**config.mk**
```make
export PLATFORM = asap7
export DESIGN_NAME = mem_request_arbiter
export DESIGN_NICKNAME = d
export VERILOG_FILES = /design/src/rtl/mem_request_arbiter_pkg.sv /design/src/rtl/mem_request_arbiter_rr_pick.sv /design/src/rtl/mem_request_arbiter.sv
export SDC_FILE = /design/constraint.sdc
export NUM_CORES = 1
export LEC_CHECK = 0
export ABC_AREA = 1
export CAP_MARGIN = 25
export CORE_ASPECT_RATIO = 0.7
export CORE_MARGIN = 3
export CORE_UTILIZATION = 45
export CORNER = BC
export CTS_CLUSTER_DIAMETER = 15
export CTS_CLUSTER_SIZE = 20
export DETAILED_ROUTE_END_ITERATION = 7
export DONT_BUFFER_PORTS = 1
export MAX_ROUTING_LAYER = M5
export PLACE_DENSITY = 0.66
export SLEW_MARGIN = 20
export SYNTH_ARGS = -nofsm -noshare
export SYNTH_HDL_FRONTEND = slang
export SYNTH_SLANG_ARGS = --single-unit
```
**constraint.sdc**
```tcl
# times in ps, capacitances in fF
create_clock -name clk -period 420 [get_ports clk]
set_clock_uncertainty 20 [all_clocks]
set_input_delay 42 -clock clk [delete_from_list [all_inputs] [get_ports clk]]
set_output_delay 42 -clock clk [all_outputs]
set_load 1 [all_outputs]
```
**src/rtl/mem_request_arbiter_pkg.sv**
```systemverilog
`default_nettype none
// ============================================================================
// Module  : mem_request_arbiter_pkg
// Brief   : Shared FSM encodings, sentinel address and sizing helper.
// Revision: 1.0 - initial release
// ============================================================================
package mem_request_arbiter_pkg;

    typedef enum logic [1:0] {
        ST_IDLE  = 2'd0,
        ST_ISSUE = 2'd1,
        ST_WAIT  = 2'd2,
        ST_RESP  = 2'd3
    } arb_state_e;

    localparam logic [31:0] C_SENTINEL = 32'hFFFF_FFFF;

    function automatic int idx_width(input int n);
        return (n > 1) ? $clog2(n) : 1;
    endfunction

endpackage
`default_nettype wire

```
**src/rtl/mem_request_arbiter_rr_pick.sv**
```systemverilog
`default_nettype none
// ============================================================================
// Module  : mem_request_arbiter_rr_pick
// Brief   : Combinational round-robin selector: first eligible at or after pointer.
// Revision: 1.0 - initial release
// ============================================================================
module mem_request_arbiter_rr_pick
    import mem_request_arbiter_pkg::*;
#(
    parameter int N_REQ = 2,
    parameter int IDX_W = idx_width(N_REQ)
) (
    input  logic [N_REQ-1:0] eligible,
    input  logic [IDX_W-1:0] pointer,
    output logic             valid,
    output logic [N_REQ-1:0] grant,
    output logic [IDX_W-1:0] index
);

    always_comb begin
        int         cand;
        logic [IDX_W-1:0] cand_idx;
        cand     = 0;
        cand_idx = '0;
        valid    = 1'b0;
        grant    = '0;
        index    = '0;
        for (int k = 0; k < N_REQ; k++) begin
            cand = int'(pointer) + k;
            if (cand >= N_REQ) begin
                cand = cand - N_REQ;
            end
            cand_idx = IDX_W'(cand);
            if (!valid && eligible[cand_idx]) begin
                valid           = 1'b1;
                index           = cand_idx;
                grant[cand_idx] = 1'b1;
            end
        end
    end

endmodule
`default_nettype wire

```
**src/rtl/mem_request_arbiter.sv**
```systemverilog
`default_nettype none
// ============================================================================
// Module  : mem_request_arbiter
// Brief   : Round-robin sharing of the single Memory port among trace requesters.
// Revision: 1.0 - initial release
// ============================================================================
module mem_request_arbiter
    import mem_request_arbiter_pkg::*;
#(
    parameter int                N_REQ    = 2,
    parameter int                ADDR_W   = 32,
    parameter int                TIMEOUT  = 1024,
    parameter int                CNT_W    = 21,
    parameter logic [ADDR_W-1:0] SENTINEL = ADDR_W'(C_SENTINEL)
) (
    input  logic                    clk,
    input  logic                    rst_n,
    input  logic [N_REQ-1:0]        req,
    input  logic [N_REQ*ADDR_W-1:0] req_addr,
    output logic [N_REQ-1:0]        req_ack,
    output logic                    ack_err,
    output logic                    mem_grant,
    output logic [ADDR_W-1:0]       mem_address,
    input  logic                    mem_done,
    input  logic [ADDR_W-1:0]       mem_done_address,
    output logic                    all_done,
    output logic                    timeout_err,
    output logic [N_REQ*CNT_W-1:0]  served_count
);

    localparam int                 IDX_W      = idx_width(N_REQ);
    localparam int                 TIMER_W    = (TIMEOUT > 1) ? $clog2(TIMEOUT) : 1;
    localparam logic [TIMER_W-1:0] TIMER_LAST = TIMER_W'(TIMEOUT - 1);

    arb_state_e          state_q, state_d;
    logic [IDX_W-1:0]    idx_q, idx_d;
    logic [IDX_W-1:0]    ptr_q, ptr_d;
    logic [N_REQ-1:0]    finished_q, finished_d;
    logic [TIMER_W-1:0]  timer_q, timer_d;
    logic                mem_grant_q, mem_grant_d;
    logic [ADDR_W-1:0]   mem_address_q, mem_address_d;
    logic [N_REQ-1:0]    req_ack_q, req_ack_d;
    logic                ack_err_q, ack_err_d;
    logic                timeout_err_q, timeout_err_d;
    logic                all_done_q, all_done_d;
    logic [N_REQ-1:0]    serve_inc;

    logic                pick_valid;
    logic [N_REQ-1:0]    pick_grant;
    logic [IDX_W-1:0]    pick_idx;
    logic [ADDR_W-1:0]   sel_addr;
    logic [N_REQ-1:0]    idx_onehot;

    function automatic logic [IDX_W-1:0] wrap_inc(input logic [IDX_W-1:0] i);
        return (int'(i) == N_REQ - 1) ? '0 : i + IDX_W'(1);
    endfunction

    mem_request_arbiter_rr_pick #(
        .N_REQ (N_REQ),
        .IDX_W (IDX_W)
    ) u_rr_pick (
        .eligible (req & ~finished_q),
        .pointer  (ptr_q),
        .valid    (pick_valid),
        .grant    (pick_grant),
        .index    (pick_idx)
    );

    assign sel_addr   = req_addr[int'(pick_idx)*ADDR_W +: ADDR_W];
    assign idx_onehot = N_REQ'(1) << idx_q;

    always_comb begin
        state_d       = state_q;
        idx_d         = idx_q;
        ptr_d         = ptr_q;
        finished_d    = finished_q;
        timer_d       = timer_q;
        mem_grant_d   = 1'b0;
        mem_address_d = mem_address_q;
        req_ack_d     = '0;
        ack_err_d     = 1'b0;
        timeout_err_d = timeout_err_q;
        serve_inc     = '0;
        // Outputs are computed for the state being entered so they appear registered in it.
        case (state_q)
            ST_IDLE: begin
                if (pick_valid) begin
                    idx_d = pick_idx;
                    if (sel_addr == SENTINEL) begin
                        finished_d = finished_q | pick_grant;
                        req_ack_d  = pick_grant;
                        ptr_d      = wrap_inc(pick_idx);
                        state_d    = ST_RESP;
                    end else begin
                        mem_address_d = sel_addr;
                        mem_grant_d   = 1'b1;
                        state_d       = ST_ISSUE;
                    end
                end
            end
            ST_ISSUE: begin
                timer_d = '0;
                state_d = ST_WAIT;
            end
            ST_WAIT: begin
                timer_d = timer_q + TIMER_W'(1);
                if (mem_done && (mem_done_address == mem_address_q)) begin
                    req_ack_d = idx_onehot;
                    serve_inc = idx_onehot;
                    ptr_d     = wrap_inc(idx_q);
                    state_d   = ST_RESP;
                end else if (timer_q == TIMER_LAST) begin
                    req_ack_d     = idx_onehot;
                    ack_err_d     = 1'b1;
                    timeout_err_d = 1'b1;
                    ptr_d         = wrap_inc(idx_q);
                    state_d       = ST_RESP;
                end
            end
            ST_RESP: begin
                state_d = ST_IDLE;
            end
            default: begin
                state_d = ST_IDLE;
            end
        endcase
        all_done_d = &finished_d;
    end

    always_ff @(posedge clk or negedge rst_n) begin
        if (!rst_n) begin
            state_q       <= ST_IDLE;
            idx_q         <= '0;
            ptr_q         <= '0;
            finished_q    <= '0;
            timer_q       <= '0;
            mem_grant_q   <= 1'b0;
            mem_address_q <= '0;
            req_ack_q     <= '0;
            ack_err_q     <= 1'b0;
            timeout_err_q <= 1'b0;
            all_done_q    <= 1'b0;
        end else begin
            state_q       <= state_d;
            idx_q         <= idx_d;
            ptr_q         <= ptr_d;
            finished_q    <= finished_d;
            timer_q       <= timer_d;
            mem_grant_q   <= mem_grant_d;
            mem_address_q <= mem_address_d;
            req_ack_q     <= req_ack_d;
            ack_err_q     <= ack_err_d;
            timeout_err_q <= timeout_err_d;
            all_done_q    <= all_done_d;
        end
    end

    for (genvar g = 0; g < N_REQ; g++) begin : g_cnt
        logic [CNT_W-1:0] cnt_q, cnt_d;

        always_comb begin
            cnt_d = cnt_q;
            if (serve_inc[g] && (cnt_q != {CNT_W{1'b1}})) begin
                cnt_d = cnt_q + CNT_W'(1);
            end
        end

        always_ff @(posedge clk or negedge rst_n) begin
            if (!rst_n) begin
                cnt_q <= '0;
            end else begin
                cnt_q <= cnt_d;
            end
        end

        assign served_count[g*CNT_W +: CNT_W] = cnt_q;
    end

    assign req_ack     = req_ack_q;
    assign ack_err     = ack_err_q;
    assign mem_grant   = mem_grant_q;
    assign mem_address = mem_address_q;
    assign all_done    = all_done_q;
    assign timeout_err = timeout_err_q;

endmodule
`default_nettype wire

```
After elaboration in Yosys (flattened, before gate mapping)
Cells that the tools add are included.
Widths: inputs -> output; s select.
{"block": "classes", "n_addsub": 8, "n_mul": 0, "div": 0, "magnitude_cmp": 6, "eq_ne": 11, "shifts": 2, "muxes": 45, "bitwise_logic": 6, "n_reduce_logical": 16}
{"operator": "$shiftx 64x7->32", "n": 1}
{"operator": "$add 21x1->21 const B", "n": 2}
{"operator": "$ne 21x21->1 const B", "n": 2}
{"operator": "$eq 32x32->1", "n": 1}
{"operator": "$eq 32x32->1 const B", "n": 1}
{"operator": "$mux 2", "n": 15}
{"operator": "$mux 1", "n": 24}
{"operator": "$pmux 10 s2", "n": 1}
{"operator": "$add 10x1->10 const B", "n": 1}
{"operator": "$eq 10x10->1 const B", "n": 1}
{"operator": "$pmux 2 s4", "n": 1}
{"operator": "$logic_and 1x1->1", "n": 6}
{"operator": "$reduce_and 2->1", "n": 3}
{"operator": "$reduce_and 3->1", "n": 2}
{"operator": "$eq 2x2->1 const B", "n": 2}
{"operator": "$lt 1x2->1 const B", "n": 2}
{"operator": "$ne 2x2->1 const B", "n": 2}
{"operator": "$or 2x2->2", "n": 2}
{"operator": "$pmux 2 s2", "n": 1}
{"operator": "$reduce_and 4->1", "n": 1}
{"operator": "$reduce_bool 2->1", "n": 2}
{"operator": "$ne 3x3->1 const B", "n": 1}
{"operator": "$add 1x1->1 const B", "n": 2}
{"operator": "$add 1x1->2 const B", "n": 1}
{"operator": "13 further kinds", "n": 17}
{"block": "word_totals", "reg_bits": 96, "latch_bits": 0, "ram_bits": 0, "romBits": 0, "input_bits": 101, "out_inout_bits": 80, "wordCells": 107, "mem_count": 0}

Depth between registers and ports, before layout
Gate-level depths: netlist of run 1.
{"block": "depth", "depth_word": 14, "ltp_mapped": 15, "depth_no_buf": 13}

Modules after synthesis
From an unflattened synthesis of run 1, not the netlist that was laid out.
{"block": "hier_totals", "hier_cells": 986, "area_unflattened_um2": 120.635}
{"module": "mem_request_arbiter", "n_inst": 1, "cells_per_inst": 979, "area_each_um2": 119.979, "seq_area_each_um2": 36.392}
{"module": "mem_request_arbiter_rr_pick", "n_inst": 1, "cells_per_inst": 7, "area_each_um2": 0.656, "seq_area_each_um2": 0.000}

Worst setup path before layout of run 1
Ideal clock, no wire load.
{"block": "synth_timing", "kind": "reg-to-reg", "start": "register g_cnt[1].cnt_q[0]", "end": "register g_cnt[1].cnt_q[0]", "setup_time_ps": 14.7, "t_arrival_ps": 257.8, "required_ps": 385.3, "slack_ps": 127.5, "stages_incl_launch_ff": 13, "path_buffers": 1, "period_less_slack_ps": 292.5, "cell_sequence": "DFFASRHQNx1 > OR4x1 > NOR2x1 > NAND2x1 > NOR2x1 > NAND2x1 > INVx1 > NAND2x1 > NOR2x1 > INVx1 > NAND2x1 > BUFx3 > XOR2x2"}
{"block": "synth_via", "elab_chain_cells": 2, "elab_cells_between_ends": 3, "cone_classes": "1 x add/sub; 1 x eq/ne; 1 x reduce/logical"}
{"item": "start: declaration", "line_no": "mem_request_arbiter.sv:159", "text": "logic [CNT_W-1:0] cnt_q, cnt_d;"}
{"item": "start signal: assignment", "line_no": "mem_request_arbiter.sv:172", "text": "cnt_q <= cnt_d;"}
{"item": "parallel branches: the longest is 2 deep, another holds $add 21x1->21"}
Several ways; the timed one is not identified.
A chain may end at the register's enable or synchronous reset.

Worst setup path in the final report of run 1
{"block": "layout_timing", "start": "register finished_q[0]", "end": "register mem_address_q[11], in the netlist mem_address[11]"}
{"block": "layout_via", "elab_chain_cells": 12, "elab_cells_between_ends": 16, "cone_classes": "1 x eq/ne; 1 x shift; 8 x mux; 3 x bitwise; 3 x reduce/logical"}
{"item": "start: declaration", "line_no": "mem_request_arbiter.sv:38", "text": "logic [N_REQ-1:0] finished_q, finished_d;"}
{"item": "start signal: assignment", "line_no": "mem_request_arbiter.sv:147", "text": "finished_q <= finished_d;"}
{"item": "$not 2->2 *", "line_no": "mem_request_arbiter.sv:62", "text": ".eligible (req & ~finished_q),"}
{"item": "$and 2x2->2 *", "line_no": "mem_request_arbiter.sv:62"}
{"item": "$mux 1 (implied by the code) (2 in series)", "line_no": "mem_request_arbiter_rr_pick.sv:34", "text": "if (!valid && eligible[cand_idx]) begin"}
{"item": "$mux 1", "line_no": "mem_request_arbiter_rr_pick.sv:34"}
{"item": "$logic_not 1->1", "line_no": "mem_request_arbiter_rr_pick.sv:34"}
{"item": "$logic_and 1x1->1", "line_no": "mem_request_arbiter_rr_pick.sv:34"}
{"item": "$mux 1", "line_no": "mem_request_arbiter_rr_pick.sv:34"}
{"item": "$shiftx 64x7->32", "line_no": "mem_request_arbiter.sv:69", "text": "assign sel_addr = req_addr[int'(pick_idx)*ADDR_W +: ADDR_W];"}
{"item": "$eq 32x32->1", "line_no": "mem_request_arbiter.sv:89", "text": "if (sel_addr == SENTINEL) begin"}
{"item": "$not 1->1 (no source line)"}
{"item": "$reduce_and 3->1 (no source line)"}
{"item": "end signal: assignment", "line_no": "mem_request_arbiter.sv:150", "text": "mem_address_q <= mem_address_d;"}
{"item": "end: declaration", "line_no": "mem_request_arbiter.sv:41", "text": "logic [ADDR_W-1:0] mem_address_q, mem_address_d;"}
Mark *: on every way between the ends. The rest lies on a longest branch, timed or not. The select of a mux whose other input is x is not followed.

==> flow_summary.json, run 1 <==
{
  "outcome": "complete, no violations",
  "syn_area_um2": 131,
  "fp.dieW_um": 26.4,
  "worst-path-buf-inv": 3,
  "critical_path_class": "flip-flop to flip-flop",
  "cts.clk_slew.worst_paths_ps": 24,
  "dpl.hpwl_um": 2890,
  "postRouteAntennaNets": 0,
  "rr_endpoint": "mem_address[11]$_DFFE_PN0P_",
  "rsz0062_at_grt": "no",
  "layout_common_cells": "213 x NAND2x1, 197 x INVx1, 151 x OAI21x1",
  "finalSetupViolations": 0,
  "grt_max_degree": 51,
  "rr_worst_depth": 13,
  "die_h_um": 20.3,
  "ys_async_sr_fraction_pct": 100,
  "r2r_slack_ps": 27,
  "final_hold_viol_count": 0,
  "grt-ovfl-total": 0,
  "p_leak_nw": 78.5,
  "finalNetCount": 1366,
  "clock.fmax_mhz": 2550,
  "io_pins": 181,
  "vdd_drop_max_v": 0.00389,
  "fp-row-count": 51,
  "grt_use_total_pct": 10.2,
  "ys_types": 31,
  "report.final.slew_viol_count": 0,
  "ys_seq_area_share_pct": 27.8,
  "area_growth_pct": 10.5,
  "clock_latency_ps": 52,
  "worst_pin_slew_ps": 177,
  "vias_per_cell": 7.06,
  "die-area_um2": 535,
  "initialDrtViolationCount": 210,
  "cp-end-kind": "flip-flop",
  "hp-start": "req_addr[42]",
  "critPathTopFamily": "simple AND/OR/NAND/NOR gates",
  "syn_inst": 1097,
  "cpPeakStageDelay_ps": 58,
  "fin_crit_ps": 393,
  "htreeDepth": 3,
  "core_area_um2": 280,
  "drtPass1Iterations": 3,
  "antenna_cells": 0,
  "hold_end": "mem_address[10]$_DFFE_PN0P_",
  "rr_startpoint": "finished_q[0]$_DFF_PN0_",
  "power_density_nw_per_um2": 10600,
  "layout_commonest_cell": "NAND2x1",
  "yosysWarnings": 1,
  "grt_pass1_wl_um": 5230,
  "min_path_cells": 5,
  "cp_cell_sequence": "NAND3x2, NAND2x2, INVx2, OAI21x1, NAND2x1, NOR2x1, NAND2x1, NOR2x1, AOI21x1, BUFx3, NAND2x1, BUFx2, OAI21x1",
  "clock-sinks": 96,
  "period_share_pct": 93.5,
  "drc": 0,
  "worstPathArrival_ps": 411,
  "portBuffers": 0,
  "vias": 9693,
  "critPathMaxFanout": 31,
  "min_path_type": "primary input to flip-flop",
  "ys_ff_latch": 96,
  "cts_buffers": 9,
  "critPathSlowestCell": "DFFASRHQNx1",
  "maxCapViolations": 0,
  "worst_path_most_repeated_cell": "NAND2x1",
  "cp-start-kind": "flip-flop",
  "worstPathRequired_ps": 439,
  "root_buffer": "BUFx4",
  "place_congestion": 0.644,
  "slew_headroom_pct": 44.7,
  "ys.flop_type": "DFFASRHQNx1",
  "cts_tree": "done",
  "drive_gt1_share_pct": 17.4,
  "tns_ps": 0,
  "wire_per_inst_um": 2.57,
  "utilization_pct": 51.6,
  "drt_wl_total_um": 3530,
  "grt_pass1_vias": 8761,
  "start_util_pct": 46.8,
  "avgSynthCellArea_um2": 0.119,
  "clockBufferDepth": 2
}
## per-layer routing
| metal | share of wire [%] | vias up | wire length [um] | GRT usage [%] |
|---|---|---|---|---|
| M1 | - | 3669 | - | - |
| M2 | 38 | 5225 | 1330 | 17.5 |
| M3 | 42 | 653 | 1480 | 13.7 |
| M4 | 13 | 146 | 463 | 4.16 |
| M5 | 7.3 | 0 | 256 | 3.21 |
| M6 | 0 | 0 | 0 | - |
| M7 | 0 | - | 0 | - |
## synthesized netlist by cell type (13+ instances only)
master       number  area (um^2)
NAND3x1          77         12.3
OAI21x1         151         17.6
INVx1           197         8.62
AND4x1           23         2.35
AOI21x1          13         1.52
AND3x1           24         2.10
DFFASRHQNx1      96         36.4
BUFx3            14         1.22
AND2x2           28         2.45
XOR2x2           43         6.90
NAND2x1         213         18.6
NOR2x1          121         10.6
BUFx2            19         1.39
AO21x1           13         1.14
## area by class of cell
type / instances / area [um^2]
Clock buffer: 10 / 1.15
Clock inverter: 6 / 0.962
Fill cell: 1528 / 136
Inverter: 200 / 8.79
Multi-Input combinational cell: 760 / 82.3
Sequential cell: 96 / 36.4
Tap cell: 102 / 2.97
Tie cell: 96 / 4.20
Timing Repair Buffer: 102 / 8.03
## cells by family (layout without fill, tap and decap cells)
kind of cell / after synthesis / after routing / share of synthesized area, %
compound gates: 188 / 188 / 16.4
xor+xnor: 50 / 50 / 6.12
flops: 96 / 96 / 27.8
buf+inv: 240 / 318 / 9.43
simple gates: 522 / 522 / 40.2
other cells: 1 / 96 / 0.0334
## report_power, final
| group | leakage (nW) | internal (mW) | switching (mW) |
|---|---|---|---|
| Clock | 1.37 | 0.0788 | 0.133 |
| Combinational | 66.7 | 0.316 | 0.517 |
| Sequential | 10.4 | 0.361 | 0.125 |
| Total | 78.5 | 0.756 | 0.775 |
## state kept, by name, summed over array words and instances, names as in the netlist
signal       cells
finished_q       2
idx_q            1
all_done         1
mem_grant        1
state_q          2
mem_address     32
g_cnt.cnt_q     42
timeout_err      1
timer_q         10
ptr_q            1
req_ack          2
ack_err          1
## worst min-delay path: cells and delay by family
family,cells,cell delay [ps]
AND/OR/NAND/NOR,3,26
buffers and inverters,1,16
AO/OA/AOI/OAI,1,6
## stage by stage
stage                     hold WS (ps)  instances  worst slack [ps]  instance area, um^2  total power, mW
after CTS                        0.983       1372              37.5                  145             1.54
after floorplan                   5.10       1192               128                  135             1.19
after global routing              1.47       1372              17.0                  145             1.59
final                             3.59       1372              27.2                  145             1.53
after global placement            12.9       1272              44.5                  136             1.28
after detailed placement          13.2       1272              42.3                  136             1.28
## timing repair
item / CTS / global route
hold buffers: 84 / 0
endpoints found under the hold margin: 129 / 0
setup buffers: 0 / 0
## worst max-delay path by stage
stage / start / cells after the start / endpoint / slack, ps
floorplan: g_cnt[1].cnt_q[0]$_DFFE_PN0P_ / 12 / g_cnt[1].cnt_q[0]$_DFFE_PN0P_ / 128
global placement: finished_q[0]$_DFF_PN0_ / 12 / mem_address[16]$_DFFE_PN0P_ / 44
detailed placement: finished_q[0]$_DFF_PN0_ / 12 / mem_address[8]$_DFFE_PN0P_ / 42
CTS: finished_q[0]$_DFF_PN0_ / 13 / mem_address[11]$_DFFE_PN0P_ / 37
global route: finished_q[0]$_DFF_PN0_ / 13 / mem_address[11]$_DFFE_PN0P_ / 17
finish: finished_q[0]$_DFF_PN0_ / 13 / mem_address[11]$_DFFE_PN0P_ / 27
(Power assumes the default switching activity.)
==> run 2: changes to the inputs <==
--- a/config.mk
+++ b/config.mk
@@ -7,7 +7,6 @@
 export LEC_CHECK = 0
 export ABC_AREA = 1
 export CAP_MARGIN = 25
-export CORE_ASPECT_RATIO = 0.7
 export CORE_MARGIN = 3
 export CORE_UTILIZATION = 45
 export CORNER = BC
==> run 2 against run 1 <==
Compared with the run above:
- worst setup slack improved by 23 ps
- die area fell by 0.61%
- combinational power fell by 1%
- hold slack worse by 0.72 ps
- register-to-register slack better by 23 ps
- clock-buffer cell count grew 2
- wire length fell by 3.3%
- first-iteration DRC count rose by 1.9%
- highest routed layer unchanged
==> flow_summary.json, run 2 (synthesis results as in run 1) <==
{
  "die-area_um2": 532,
  "slew_headroom_pct": 44.3,
  "maxCapViolations": 0,
  "place_congestion": 0.644,
  "min_path_type": "primary input to flip-flop",
  "fp-row-count": 62,
  "fin_total_pwr_mw": 1.53,
  "postRouteAntennaNets": 0,
  "core_area_um2": 285,
  "wl_m4_um": 522,
  "cts_hold_buf": 80,
  "dpl.hpwl_um": 2780,
  "critical_path_class": "flip-flop to flip-flop",
  "largest_reg_flops": 42,
  "start_util_pct": 46.0,
  "fp.dieW_um": 23.1,
  "grt_pass1_vias": 8467,
  "finalNetCount": 1354,
  "period_share_pct": 88.0,
  "io_pins": 181,
  "initialDrtViolationCount": 214,
  "layout_common_cells": "213 x NAND2x1, 197 x INVx1, 151 x OAI21x1",
  "grt_pass1_wl_um": 5020,
  "cp-start-kind": "flip-flop",
  "portBuffers": 0,
  "largest_register": "g_cnt.cnt_q",
  "whs_ps": 2.87,
  "postCtsSetupRepairBufs": 0,
  "finalSetupViolations": 0,
  "r2r_slack_ps": 51,
  "cts.clk_slew.worst_paths_ps": 22,
  "report.final.slew_viol_count": 0,
  "drt_wl_total_um": 3410,
  "hp-start": "req_addr[50]",
  "power_density_nw_per_um2": 10600,
  "rr_endpoint": "mem_address[27]$_DFFE_PN0P_",
  "hold_end": "mem_address[18]$_DFFE_PN0P_",
  "drtPass1Iterations": 6,
  "root_buffer": "BUFx4",
  "area_growth_pct": 10.1,
  "critPathMaxFanout": 58,
  "tns_ps": 0,
  "drc": 0,
  "cts_tree": "done",
  "wire_per_inst_um": 2.47,
  "vias_per_cell": 6.85,
  "m2_length_um": 1190,
  "worst_pin_slew_ps": 178,
  "layout_commonest_cell": "NAND2x1",
  "wl_m3_um": 1500,
  "drive_gt1_share_pct": 16.6,
  "worstPathArrival_ps": 386,
  "rsz0062_at_grt": "no",
  "cp-end-kind": "flip-flop",
  "min_path_cells": 5,
  "vdd_drop_max_v": 0.00353,
  "fin_crit_ps": 369,
  "final_hold_viol_count": 0,
  "antenna_cells": 0,
  "htreeDepth": 3,
  "outcome": "complete, no violations",
  "clock-sinks": 96,
  "vias": 9473,
  "nFillCells": 1539,
  "clock.fmax_mhz": 2710,
  "rr_worst_depth": 12,
  "cts_buffers": 9,
  "die_h_um": 23.1,
  "grt-ovfl-total": 0,
  "grt_use_total_pct": 9.83,
  "clockBufferDepth": 2,
  "grt_max_degree": 59,
  "clock_latency_ps": 52,
  "worstPathRequired_ps": 437,
  "rr_startpoint": "finished_q[0]$_DFF_PN0_",
  "p_leak_nw": 77.7
}
==> run 2: cell count changes in the layout (fill, tap and decap cells not counted), sizes merged <==
cell / previous run / this run
INV: 204 / 203
CKINVDC: 2 / 1
BUF: 112 / 102
==> run 2: power breakdown <==
part | total [mW] | internal [mW] | switching, mW
clock network | 0.222 | 0.0939 | 0.128
registers | 0.487 | 0.361 | 0.126
logic | 0.822 | 0.313 | 0.510
==> run 2: worst max-delay path by stage <==
| stage | startpoint | endpoint | slack [ps] | cells past startpoint |
|---|---|---|---|---|
| floorplan | g_cnt[1].cnt_q[0]$_DFFE_PN0P_ | g_cnt[1].cnt_q[0]$_DFFE_PN0P_ | 128 | 12 |
| global placement | finished_q[1]$_DFF_PN0_ | mem_address[19]$_DFFE_PN0P_ | 80 | 12 |
| detailed placement | finished_q[1]$_DFF_PN0_ | mem_address[6]$_DFFE_PN0P_ | 75 | 12 |
| CTS | finished_q[1]$_DFF_PN0_ | mem_address[6]$_DFFE_PN0P_ | 67 | 13 |
| global route | finished_q[1]$_DFF_PN0_ | mem_address[19]$_DFFE_PN0P_ | 48 | 13 |
| finish | finished_q[0]$_DFF_PN0_ | mem_address[27]$_DFFE_PN0P_ | 51 | 12 |
==> run 2: final cells by class <==
type,count,area [um^2],area share [%]
Tap cell,124,3.62,2.50
Timing Repair Buffer,90,7.04,4.88
Clock inverter,4,0.598,0.414
Clock buffer,12,1.46,1.01
Sequential cell,96,36.4,25.2
Inverter,200,8.79,6.09
Tie cell,96,4.20,2.91
Multi-Input combinational cell,760,82.3,57.0
==> run 2: per-layer routing <==
metal  GRT usage [%]  part of all wire (%)  up-vias
M7                 -                     0        -
M6                 -                     0        0
M5              2.84                   5.9        0
M4              4.99                    15      131
M3              13.9                    44      532
M2              15.5                    35     5165
M1                 -                     -     3645
==> run 2: per-stage QoR <==
step                      worst slack (ps)  instance area, um^2  utilization [%]  cells
after floorplan                        128                  135                -   1192
after global placement                79.9                  136             47.9   1286
after detailed placement              75.0                  136             47.9   1286
after CTS                             66.6                  144             50.7   1382
after global routing                  47.7                  144             50.7   1382
final                                 50.6                  144             50.7   1382
==> run 2: critical path: stages (launching register included) <==
cell         delay (ps)
DFFASRHQNx1          58
NAND3x2              14
BUFx6f               33
NAND3x1              32
NAND2x1              17
NAND2x1              15
NOR2x1                9
NAND2x1              12
NOR2x1               15
AOI21x1              14
BUFx6f               32
NAND2x1              15
OAI21x1               8
